<file path="src/rtl/wbs_uart_tx.sv">
// Wishbone B4 pipelined slave feeding a byte FIFO drained by an 8N1 UART transmitter.
// Registers: word 0 = DATA (write pushes a byte), word 1 = STATUS (read clears overflow).
module wbs_uart_tx #(
    parameter int unsigned TICKS_PER_BAUD = 4,
    parameter int unsigned FIFO_DEPTH     = 16
) (
    input  logic        wbs_clk_i,
    input  logic        wbs_rst_i,
    input  logic        wbs_cyc_i,
    input  logic        wbs_stb_i,
    input  logic        wbs_we_i,
    input  logic [3:0]  wbs_adr_i,
    input  logic [3:0]  wbs_sel_i,
    input  logic [31:0] wbs_dat_i,
    output logic [31:0] wbs_dat_o,
    output logic        wbs_stall_o,
    output logic        wbs_ack_o,
    output logic        uart_tx_o
);

    localparam int unsigned AW = $clog2(FIFO_DEPTH);
    localparam int unsigned LW = AW + 1;
    localparam int unsigned CW = (TICKS_PER_BAUD > 1) ? $clog2(TICKS_PER_BAUD) : 1;

    typedef enum logic [1:0] {StIdle, StStart, StData, StStop} state_e;

    logic          req, push_req, rd_status, push, pop, ovf_set;
    logic          fifo_empty, fifo_full, busy, tick_last;
    logic [31:0]   status;
    logic [7:0]    mem_q [FIFO_DEPTH];
    logic [AW-1:0] wr_ptr_q, rd_ptr_q;
    logic [LW-1:0] level_q;
    logic          ovf_q, ack_q;
    logic [31:0]   dat_q;
    state_e        state_q, state_d;
    logic [CW-1:0] baud_q, baud_d;
    logic [2:0]    bit_q, bit_d;
    logic [7:0]    shift_q, shift_d;
    logic          tx_q, tx_d;
    logic          unused_bits;

    assign unused_bits = ^{wbs_dat_i[31:8], wbs_sel_i[3:1]};

    assign req        = wbs_cyc_i & wbs_stb_i;
    assign push_req   = req & wbs_we_i & (wbs_adr_i == 4'd0) & wbs_sel_i[0];
    assign rd_status  = req & ~wbs_we_i & (wbs_adr_i == 4'd1);
    assign fifo_empty = (level_q == '0);
    assign fifo_full  = (level_q == LW'(FIFO_DEPTH));
    assign push       = push_req & ~fifo_full;
    assign ovf_set    = push_req & fifo_full;
    assign busy       = (state_q != StIdle);
    assign status     = {16'd0, 8'(level_q), 4'd0, ovf_q, fifo_full, fifo_empty, busy};

    // FIFO storage needs no reset: pointers and level define validity.
    always_ff @(posedge wbs_clk_i) begin
        if (push) begin
            mem_q[wr_ptr_q] <= wbs_dat_i[7:0];
        end
    end

    always_ff @(posedge wbs_clk_i or posedge wbs_rst_i) begin
        if (wbs_rst_i) begin
            wr_ptr_q <= '0;
            rd_ptr_q <= '0;
            level_q  <= '0;
            ovf_q    <= 1'b0;
            ack_q    <= 1'b0;
            dat_q    <= '0;
        end else begin
            if (push) begin
                wr_ptr_q <= wr_ptr_q + AW'(1);
            end
            if (pop) begin
                rd_ptr_q <= rd_ptr_q + AW'(1);
            end
            level_q <= level_q + LW'(push) - LW'(pop);
            // A new overflow on the clearing read edge wins.
            if (ovf_set) begin
                ovf_q <= 1'b1;
            end else if (rd_status) begin
                ovf_q <= 1'b0;
            end
            ack_q <= req;
            dat_q <= rd_status ? status : '0;
        end
    end

    assign tick_last = (baud_q == CW'(TICKS_PER_BAUD - 1));

    always_comb begin
        state_d = state_q;
        baud_d  = baud_q;
        bit_d   = bit_q;
        shift_d = shift_q;
        pop     = 1'b0;
        tx_d    = 1'b1;
        unique case (state_q)
            StIdle: begin
                if (!fifo_empty) begin
                    pop     = 1'b1;
                    shift_d = mem_q[rd_ptr_q];
                    bit_d   = 3'd0;
                    baud_d  = '0;
                    state_d = StStart;
                end
            end
            StStart: begin
                if (tick_last) begin
                    baud_d  = '0;
                    state_d = StData;
                end else begin
                    baud_d = baud_q + CW'(1);
                end
            end
            StData: begin
                if (tick_last) begin
                    baud_d  = '0;
                    shift_d = {1'b0, shift_q[7:1]};
                    if (bit_q == 3'd7) begin
                        state_d = StStop;
                    end else begin
                        bit_d = bit_q + 3'd1;
                    end
                end else begin
                    baud_d = baud_q + CW'(1);
                end
            end
            StStop: begin
                if (tick_last) begin
                    baud_d = '0;
                    // Back-to-back frames: reload straight into START.
                    if (!fifo_empty) begin
                        pop     = 1'b1;
                        shift_d = mem_q[rd_ptr_q];
                        bit_d   = 3'd0;
                        state_d = StStart;
                    end else begin
                        state_d = StIdle;
                    end
                end else begin
                    baud_d = baud_q + CW'(1);
                end
            end
            default: state_d = StIdle;
        endcase
        // Line level is registered from the next state to keep the pin glitch-free.
        unique case (state_d)
            StStart: tx_d = 1'b0;
            StData:  tx_d = shift_d[0];
            default: tx_d = 1'b1;
        endcase
    end

    always_ff @(posedge wbs_clk_i or posedge wbs_rst_i) begin
        if (wbs_rst_i) begin
            state_q <= StIdle;
            baud_q  <= '0;
            bit_q   <= 3'd0;
            shift_q <= 8'd0;
            tx_q    <= 1'b1;
        end else begin
            state_q <= state_d;
            baud_q  <= baud_d;
            bit_q   <= bit_d;
            shift_q <= shift_d;
            tx_q    <= tx_d;
        end
    end

    assign wbs_stall_o = 1'b0;
    assign wbs_ack_o   = ack_q;
    assign wbs_dat_o   = dat_q;
    assign uart_tx_o   = tx_q;

endmodule

</file>
<file path="config.mk">
export PLATFORM = ihp-sg13g2
export DESIGN_NAME = wbs_uart_tx
export DESIGN_NICKNAME = d
export VERILOG_FILES = /design/src/rtl/wbs_uart_tx.sv
export SDC_FILE = /design/constraint.sdc
export NUM_CORES = 1
export LEC_CHECK = 0
export ABC_AREA = 1
export BUFFER_PORTS_ARGS = -buffer_cell sg13g2_buf_2
export CAP_MARGIN = 25
export CORE_ASPECT_RATIO = 0.7
export CORE_MARGIN = 24
export CORE_UTILIZATION = 55
export DETAILED_ROUTE_END_ITERATION = 6
export PLACE_DENSITY = 0.82
export RECOVER_POWER = 50
export SYNTH_ARGS = -nofsm -noshare
export SYNTH_HDL_FRONTEND = slang
export SYNTH_SLANG_ARGS = --single-unit
</file>
<file path="constraint.sdc">
create_clock -name wbs_clk_i -period 2.4 [get_ports wbs_clk_i]
set_input_delay 0.36 -clock wbs_clk_i [delete_from_list [all_inputs] [get_ports wbs_clk_i]]
set_output_delay 0.36 -clock wbs_clk_i [all_outputs]
set_load 0.02 [all_outputs]
</file>
==> flow_summary.toml, run 1 <==
[sta]
min_period_ns = 1.91
slew_violations = 0
drv_fanout = 1
final_hold_viol_count = 0
setup_viol = 0
rsz0062_at_grt = "false"
slew_headroom = 0.829
max_freq_ghz = 0.524
tightest_slew_ns = 0.430
finalSetupTns_ns = 0
period_share = 0.796
finClkSkew_ns = 0.0150

[cells_and_area]
fin_nets = 1159
multi_input_area_sq_um = 5030
drive_above_1_share = 0.0652
syn_to_final_growth_pct = 18.2
antennaDiodeCount = 0
nFillCells = 1220
seq_area_sq_um = 8230
layout.cells.non_filler = 1120

[routing]
drt-metal2-wl_microns = 13800
wire_per_inst_microns = 24.2
route.metal4.wl_microns = 916
wl_metal3_microns = 12400
wirelength_microns = 27100
drtIter0Drc = 336
viasPerCell = 5.63
vias = 6305
drtAntennaViolNets = 0
drc = 0
dr.pass1.iters = 4

[global_routing]
grt_first_pass_wirelength_microns = 42800
gr-total-overflow = 0
antenna_found_initial = 0
grt_use_total = 0.0818
grt_pass1_vias = 6508
grt_start_max_net_pins = 17

[worst_hold_path]
min_path_type = "input pin to flip-flop"
min_to = "wbs_ack_o"
hold_path_startpoint = "wbs_cyc_i"
min_path_cells = 3

[synthesis]
ys.flop_type = "dfrbpq_1"
yosysMostFrequentCell = "nand2_1"
ys_types = 30
syn_inst = 886
synth_area_leader_cell = "dfrbpq_1"
yosys-top-cells-area = "dfrbpq_1 (57%), o21ai_1 (9.6%), nand2_1 (8.9%), nand3_1 (5.6%), nand2b_1 (2.6%)"
ys_seq_elements = 168
ys_seq_area_frac = 0.571
yosysTopAreaCellShare = 0.571
yosysWarnings = 1
synth_area_sq_um = 14400
ys_top_cells_by_count = "nand2_1 (177), dfrbpq_1 (168), o21ai_1 (152)"
avgSynthCellArea_sq_um = 16.3

[flow_run]
maxCapViolations = 0

[setup_path]
timing.critical_path.mode_cell = "buf_1"
max_stage_delay_ns = 0.32
required_ns = 2.65
reg2regPathDepth = 9
cp-start-kind = "flip-flop"
cpLargestDelayFamily = "buffers and inverters"
r2r_start = "rd_ptr_q[1]"
crit_path_cell_trace = "inv_1, nor2_2, buf_1, buf_1, a21o_1, a221oi_1, o21ai_1, nand3_1, nand2_1"
arrival_ns = 2.16
endpoint_kind = "flip-flop"
worst-path-buf-inv = 3
r2r_slack_ns = 0.49
crit_slowest_cell = "dfrbpq_1"
cp_max_fo = 8
critical_path_class = "flip-flop to flip-flop"
rr_endpoint = "shift_q[2]"

[floorplanning]
die_h_microns = 183
row_count = 35
initial_core_util = 0.564
tap_cells = 0
coreArea_sq_um = 25600
chipWidth_microns = 242
ios = 80
dieArea_sq_um = 44300

[pwr]
power.internal_uw = 6100
power.switching_uw = 1380
pwr-share-clk = 0.388
power.total_uw = 7480
peakVddDrop_mv = 7.77
pwr_density_cell_nw_per_um2 = 439
seq_power_share = 0.533
p_comb_frac = 0.079
power.leakage_uw = 0.635
swShare = 0.185

[placed_design]
dp_hpwl_microns = 20300
place.gp.congestion = 0.459
dp_cells = 1063
io_buffers = 28

[clock_network]
cts-resized-gates = 0
numCtsBuffers = 49
cts_root_buffer = "buf_8"
clockBufferDepth = 3
post-cts-setup-buffers = 0
clock_latency_ns = 0.37
cts_tree = "built"
cts-htree-levels = 5
cts_sinks = 168
clkSlewWorstSetupHoldPaths_ns = 0.03
ctsHoldBuffers = 0

[run_status]
status = "finished with violations"
violations = "max-fanout violations"
cell type report:
class                           count  share of cell area
Timing Repair Buffer              113              0.0500
Clock buffer                       49              0.0882
Multi-Input combinational cell    579               0.295
Tie cell                          152              0.0647
Inverter                           51              0.0165
Clock inverter                      8             0.00255
Sequential cell                   168               0.483
registers in the layout (all words and copies together), names as in the netlist:
signal and cells:
uart_tx_o 1, bit_q 3, mem_q 128, rd_ptr_q 4, wbs_dat_o 9, wr_ptr_q 4
wbs_ack_o 1, level_q 5, state_q 2, ovf_q 1, shift_q 8, baud_q 2
through the flow:
step,setup slack (ns),hold WS (ns),util,cell area (sq um)
finish,0.490,0.143,0.666,17000
global route,0.334,0.0918,0.666,17000
CTS,0.586,0.122,0.668,17100
detailed placement,0.559,0.269,0.608,15600
global placement,0.583,0.269,0.608,15600
floorplan,1.04,0.256,-,15500
worst max-delay path by stage:
| stage | startpoint | endpoint | cells after the start |
|---|---|---|---|
| after CTS | rd_ptr_q[1] | shift_q[2] | 9 |
| after global placement | rd_ptr_q[1] | shift_q[2] | 9 |
| after floorplan | wbs_adr_i[1] | mem_q[7][6] | 11 |
| final | rd_ptr_q[1] | shift_q[2] | 9 |
| after global routing | level_q[1] | mem_q[0][6] | 7 |
| after detailed placement | wbs_adr_i[1] | mem_q[1][6] | 9 |
power groups by stage:
stage | sequential, uW | combinational [uW] | clock (uW)
floorplan | 4000 | 442 | 0
global placement | 4010 | 555 | 0
detailed placement | 4020 | 573 | 0
CTS | 3980 | 579 | 2920
global route | 3990 | 660 | 3050
finish | 3980 | 591 | 2900
cell families (layout without fill, tap and decap cells):
| group | Yosys count | count (layout) | share of synthesized area |
|---|---|---|---|
| DFF | 168 | 168 | 0.571 |
| buffers and inverters | 137 | 221 | 0.0775 |
| other | 2 | 152 | 0.00101 |
| AOI/OAI and AO/OA | 214 | 214 | 0.139 |
| xor gates and xnor gates | 12 | 12 | 0.0121 |
| and+or+nand+nor | 353 | 353 | 0.200 |
cells in the final DEF, fill, tap and decap left out:
cell / netlist / routed
nand4_1: 1 / 1
a21oi_1: 35 / 35
nor2_1: 23 / 27
inv_1: 48 / 57
xnor2_1: 9 / 9
a22oi_1: 22 / 22
buf_16: 0 / 16
buf_1: 49 / 95
and2_1: 1 / 1
tiehi: 1 / 128
dfrbpq_1: 168 / 168
and3_1: 3 / 3
nor3_1: 2 / 2
nand3_1: 89 / 89
nor2_2: 7 / 3
nand2b_1: 42 / 42
o21ai_1: 152 / 152
tielo: 1 / 24
a221oi_1: 2 / 2
a21o_1: 3 / 3
inv_2: 2 / 2
nor2b_1: 2 / 2
nand2_1: 177 / 181
nand3b_1: 1 / 1
xor2_1: 3 / 3
buf_2: 13 / 18
nor3_2: 1 / 1
buf_8: 1 / 33
metal layers:
metal,part of all wire,global-route usage,vias to the layer above
Metal1,-,-,3370
Metal2,0.51,0.193,2790
Metal3,0.46,0.139,145
Metal4,0.034,0.000986,0
Metal5,0,0,-
worst min-delay path: stages:
cell	delay [ns]
buf_2	0.06
nand2_1	0.04
inv_2	0.03
Power figures use the tool's default switching activity.
==> run 2, diff against run 1 <==
Settings changed: ABC_AREA 1 to 0, CORE_UTILIZATION 55 to 53, PLACE_DENSITY 0.82 to 0.83.
Clock period 2.4 ns to 1.66 ns, I/O delays scaled along.
==> run 2 against run 1 <==
First-iteration DRC count shrank 23%. Die area grew 4.0%. Critical path type unchanged. The run still ends with max-fanout violations unresolved. Highest routed layer is now Metal5. Largest power group unchanged. Sequential cell count did not move. Sequential share of layout area down 0.67 points.
==> flow_summary.toml, run 2 <==
[synthesis]
yosysTopAreaCellShare = 0.563
yosysWarnings = 1
avgSynthCellArea_sq_um = 23.3
syn_inst = 627
ys.flop_type = "dfrbpq_1"
yosys.area_share.simple = 0.0772
ys_seq_elements = 168
ys_types = 34
synth_comb_area_leader = "multiplexers"
ys_top_cells_by_count = "dfrbpq_1 (168), mux2_1 (138), buf_1 (54)"
synth_area_sq_um = 14600
yosysMostFrequentCell = "dfrbpq_1"
synthMuxAreaShare = 0.252
yosys-top-cells-area = "dfrbpq_1 (56%), mux2_1 (17%), mux4_1 (8.1%), buf_1 (2.7%), a21oi_1 (1.2%)"
ys_seq_area_frac = 0.563
synthXorXnorAreaFrac = 0.0109
synth_area_leader_cell = "dfrbpq_1"
synth_compound_area_frac = 0.0364

[routing]
drc = 0
vias = 5119
drtAntennaViolNets = 0
viasPerCell = 6.02
dr.pass1.iters = 4
wirelength_microns = 26100
drtIter0Drc = 258
wire_per_inst_microns = 30.6

[global_routing]
grt_pass1_vias = 5555
grt_start_max_net_pins = 17
grt_use_total = 0.0758
metal4_usage = 0.00165
grt-busiest-layer = "Metal2"
gr-total-overflow = 0
grtUsagemetal3 = 0.118
grt_first_pass_wirelength_microns = 40400
antenna_found_initial = 0
metal2_usage = 0.194

[setup_path]
rr_endpoint = "mem_q[7][2]"
critical_path_class = "flip-flop to flip-flop"
crit_path_cell_trace = "nor4_2, nand2_1, nand4_1, buf_1, nand2b_1, buf_2, mux2_1"
worst-path-buf-inv = 2
arrival_ns = 1.75
cp-start-kind = "flip-flop"
required_ns = 1.90
r2r_slack_ns = 0.16
reg2regPathDepth = 7
crit_slowest_cell = "nor4_2"
max_stage_delay_ns = 0.27
endpoint_kind = "flip-flop"
cpLargestDelayFamily = "simple AND/OR/NAND/NOR gates"
r2r_start = "level_q[1]"
cp_max_fo = 8

[pwr]
pwr_density_cell_nw_per_um2 = 580
peakVddDrop_mv = 22.7
power.leakage_uw = 0.733

[clock_network]
numCtsBuffers = 49
clockBufferDepth = 3
cts_tree = "built"
clock_latency_ns = 0.37
clkSlewWorstSetupHoldPaths_ns = 0.03
cts-htree-levels = 5
cts_root_buffer = "buf_8"
cts_sinks = 168
cts-resized-gates = 0

[sta]
finalSetupTns_ns = 0
final_hold_viol_count = 0
setup_viol = 0
drv_fanout = 1
finClkSkew_ns = 0.0105
max_freq_ghz = 0.665
slew_headroom = 0.847
whs_ns = 0.0900
rsz0062_at_grt = "false"
tightest_slew_ns = 0.385
period_share = 0.906
min_period_ns = 1.50
slew_violations = 0

[cells_and_area]
fin_nets = 890
final_cell_mix = "dfrbpq_1 (168), mux2_1 (138), tiehi (128)"
finalInstanceArea_sq_um = 17300
layout.cells.non_filler = 851
syn_to_final_growth_pct = 18.2
utilization = 0.641
largest_register_ffs = 128
final_common_cell = "dfrbpq_1"
antennaDiodeCount = 0
largest-register = "mem_q"
drive_above_1_share = 0.0999

[floorplanning]
coreArea_sq_um = 27000
tap_cells = 0
die_h_microns = 187
initial_core_util = 0.542
dieArea_sq_um = 46100
ios = 80
row_count = 36
chipWidth_microns = 247

[worst_hold_path]
min_to = "mem_q[9][6]"
min_path_type = "input pin to flip-flop"
hold_path_startpoint = "wbs_dat_i[6]"
min_path_cells = 2

[placed_design]
dp_cells = 794
dp_hpwl_microns = 19400
place.gp.congestion = 0.478
placed_cell_area_sq_um = 15800
io_buffers = 28

[run_status]
status = "finished with violations"
violations = "max-fanout violations"

[flow_run]
maxCapViolations = 0
-- run 2: changes by cell type in the layout (fill, tap and decap cells not counted), sizes merged, moves of 31 or more --
| cell | before | now |
|---|---|---|
| mux4 | 0 | 31 |
| nand2 | 181 | 18 |
| mux2 | 0 | 138 |
| inv | 59 | 22 |
| o21ai | 152 | 20 |
| nand3 | 89 | 11 |
-- run 2: area by class of cell --
class	count	area [sq um]
Clock buffer	49	1500
Inverter	14	76.2
Clock inverter	8	43.5
Tie cell	152	1100
Timing Repair Buffer	102	840
Multi-Input combinational cell	358	5490
Fill cell	1206	9690
Sequential cell	168	8230
-- run 2: cell families after synthesis --
family,Yosys count
muxes,169
AOI/OAI and AO/OA,55
other,2
buffers and inverters,99
and+or+nand+nor,123
xor gates and xnor gates,11
DFF,168
-- run 2: report_power, final --
group          switching (uW)  internal, uW
Clock                    1350          2870
Combinational             169          76.7
Sequential               26.7          5530
Total                    1540          8480
-- run 2: what timing repair did --
| action | 4_1_cts | 5_1_grt |
|---|---|---|
| setup endpoints to repair | 0 | 1 |
| setup buffers | 0 | 1 |
| hold buffers | 0 | 0 |
-- run 2: per-layer routing --
layer	wire length, microns	vias up
Metal5	6	-
Metal4	641	3
Metal3	11300	108
Metal2	14200	2365
Metal1	-	2643
-- run 2: worst max path at each step --
stage                    to  slack (ns)  depth (start not counted)       start
3_3_place_gp    mem_q[4][1]        0.15                          6  level_q[1]
5_1_grt         mem_q[9][5]        0.08                          7  level_q[1]
3_5_place_dp    mem_q[4][1]        0.13                          6  level_q[1]
2_1_floorplan  mem_q[13][0]        0.33                          8   wbs_stb_i
6_report        mem_q[7][2]        0.16                          7  level_q[1]
4_1_cts         mem_q[4][1]        0.08                          6  level_q[1]
-- run 2: metrics by stage --
| step | power (uW) | setup WS [ns] |
|---|---|---|
| CTS | 10000 | 0.0756 |
| finish | 10000 | 0.156 |
| detailed placement | 5840 | 0.128 |
| global placement | 5820 | 0.151 |
| floorplan | 5800 | 0.326 |
| global route | 10300 | 0.0828 |
-- run 2: worst register-to-register path, delay by kind of cell, from the launching register on --
family,cells,stage delay [ns]
flip-flops,1,0.23
buffers and inverters,2,0.32
multiplexers,1,0.20
AND/OR/NAND/NOR,4,0.63
==> run 3, diff against run 2 <==
==> constraint.sdc (replaced) <==
create_clock -name wbs_clk_i -period 1.66 [get_ports wbs_clk_i]
set_input_delay 0.166 -clock wbs_clk_i [delete_from_list [all_inputs] [get_ports wbs_clk_i]]
set_output_delay 0.166 -clock wbs_clk_i [all_outputs]
set_load 0.02 [all_outputs]
==> run 3 against run 2 <==
The flow still finishes with violations (max-fanout violations). Clock-buffer cell count is the same. Wire length is essentially flat. Clock power is essentially flat. Worst setup slack lost 0.049 ns. Via count shrank 0.33%. Highest routed layer is now Metal4.
==> flow_summary.toml, run 3 (synthesis gave the netlist of run 2 again) <==
[run_status]
violations = "max-fanout violations"
status = "finished with violations"

[routing]
route.metal4.wl_microns = 714
drtAntennaViolNets = 0
wirelength_microns = 26100
viasPerCell = 5.98
drt-metal2-wl_microns = 14300
drtIter0Drc = 298
wl_metal3_microns = 11100
vias = 5102
dr.pass1.iters = 7
highest_layer = "Metal4"
wire_per_inst_microns = 30.6
drc = 0

[clock_network]
cts_sinks = 168
clkSlewWorstSetupHoldPaths_ns = 0.03
cts-resized-gates = 0
clock_latency_ns = 0.37
cts-htree-levels = 5
cts_root_buffer = "buf_8"
cts_tree = "built"
clockBufferDepth = 3
numCtsBuffers = 49

[setup_path]
required_ns = 1.90
cp-start-kind = "input pin"
crit_path_cell_trace = "dlygate4sd3_1, buf_2, and2_1, and4_1, nand4_1, buf_1, nand2b_1, buf_2, mux2_1"
cpLargestDelayFamily = "buffers and inverters"
r2r_slack_ns = 0.20
endpoint_kind = "flip-flop"
arrival_ns = 1.80
cp_max_fo = 6
max_stage_delay_ns = 0.35
worst-path-buf-inv = 4
critical_path_class = "input pin to flip-flop"
timing.critical_path.mode_cell = "buf_2"
crit_slowest_cell = "dlygate4sd3_1"

[placed_design]
dp_hpwl_microns = 19000
dp_cells = 788
place.gp.congestion = 0.476
io_buffers = 28

[sta]
max_freq_ghz = 0.644
final_hold_viol_count = 0
drv_fanout = 1
period_share = 0.936
rsz0062_at_grt = "false"
setup_viol = 0
whs_ns = 0.0329
tightest_slew_ns = 0.418
slew_violations = 0
slew_headroom = 0.833
min_period_ns = 1.55
finClkSkew_ns = 0.00756

[worst_hold_path]
min_path_type = "input pin to flip-flop"

[floorplanning]
row_count = 36
dieArea_sq_um = 46100
chipWidth_microns = 247
initial_core_util = 0.542
coreArea_sq_um = 27000
tap_cells = 0
die_h_microns = 187
ios = 80

[global_routing]
grt_use_total = 0.0762
grt_first_pass_wirelength_microns = 40200
grt_start_max_net_pins = 17
grt_pass1_vias = 5488
antenna_found_initial = 0
gr-total-overflow = 0

[cells_and_area]
layout.cells.non_filler = 853
syn_to_final_growth_pct = 18.5
nFillCells = 1203
fin_nets = 892
largest-register = "mem_q"
drive_above_1_share = 0.0996
final_common_cell = "dfrbpq_1"
largest_register_ffs = 128
final_cell_mix = "dfrbpq_1 (168), mux2_1 (138), tiehi (128)"
antennaDiodeCount = 0

[pwr]
peakVddDrop_mv = 9.24
power.total_uw = 10000
power.leakage_uw = 0.731
pwr_density_cell_nw_per_um2 = 577

[flow_run]
maxCapViolations = 0
run 3: cell types whose count changed in the layout (fill, tap and decap cells not counted), sizes merged:
cell and change:
buf -3, dlygate4sd3 +5
run 3: per-stage QoR:
step	setup slack, ns	util	TNS (ns)	instance area (sq um)
2_1_floorplan	0.409	-	0	15700
3_3_place_gp	0.0702	0.583	0	15700
3_5_place_dp	-0.0243	0.583	-0.142	15700
4_1_cts	0.0330	0.643	0	17300
5_1_grt	0.0673	0.643	0	17300
6_report	0.106	0.643	0	17300
run 3: path summary, 6_finish.rpt:
check,endpoint,cells past startpoint,start
setup / recovery,mem_q[3][4],9,wbs_stb_i
hold / removal,mem_q[14][1],2,wbs_dat_i[1]
setup reg to reg,mem_q[3][4],7,level_q[0]
hold reg to reg,wbs_dat_o[3],1,ovf_q
max in group asynchronous,wbs_dat_o[12],4,wbs_rst_i
min in group asynchronous,wbs_dat_o[3],2,wbs_rst_i
run 3: what timing repair did:
item	in CTS	in global routing
setup buffers	0	3
endpoints found under the hold margin	4	1
hold buffers	4	1
endpoints found under the setup margin	0	16
run 3: metal layers:
| metal | vias to the layer above | GRT usage |
|---|---|---|
| Metal1 | 2659 | - |
| Metal2 | 2328 | 0.196 |
| Metal3 | 115 | 0.118 |
| Metal4 | 0 | 0.000775 |
| Metal5 | - | 0 |
run 3: area by class of cell:
type,instances,area [sq um],area share
Tie cell,152,1100,0.0636
Clock buffer,49,1500,0.0868
Multi-Input combinational cell,358,5490,0.317
Inverter,14,76.2,0.00440
Timing Repair Buffer,104,889,0.0513
Sequential cell,168,8230,0.475
Clock inverter,8,43.5,0.00251
run 3: report_power, final:
part           internal [uW]  total, uW  switching [uW]
logic                   84.6        264             179
clock network           2870       4190            1320
registers               5530       5560            25.0
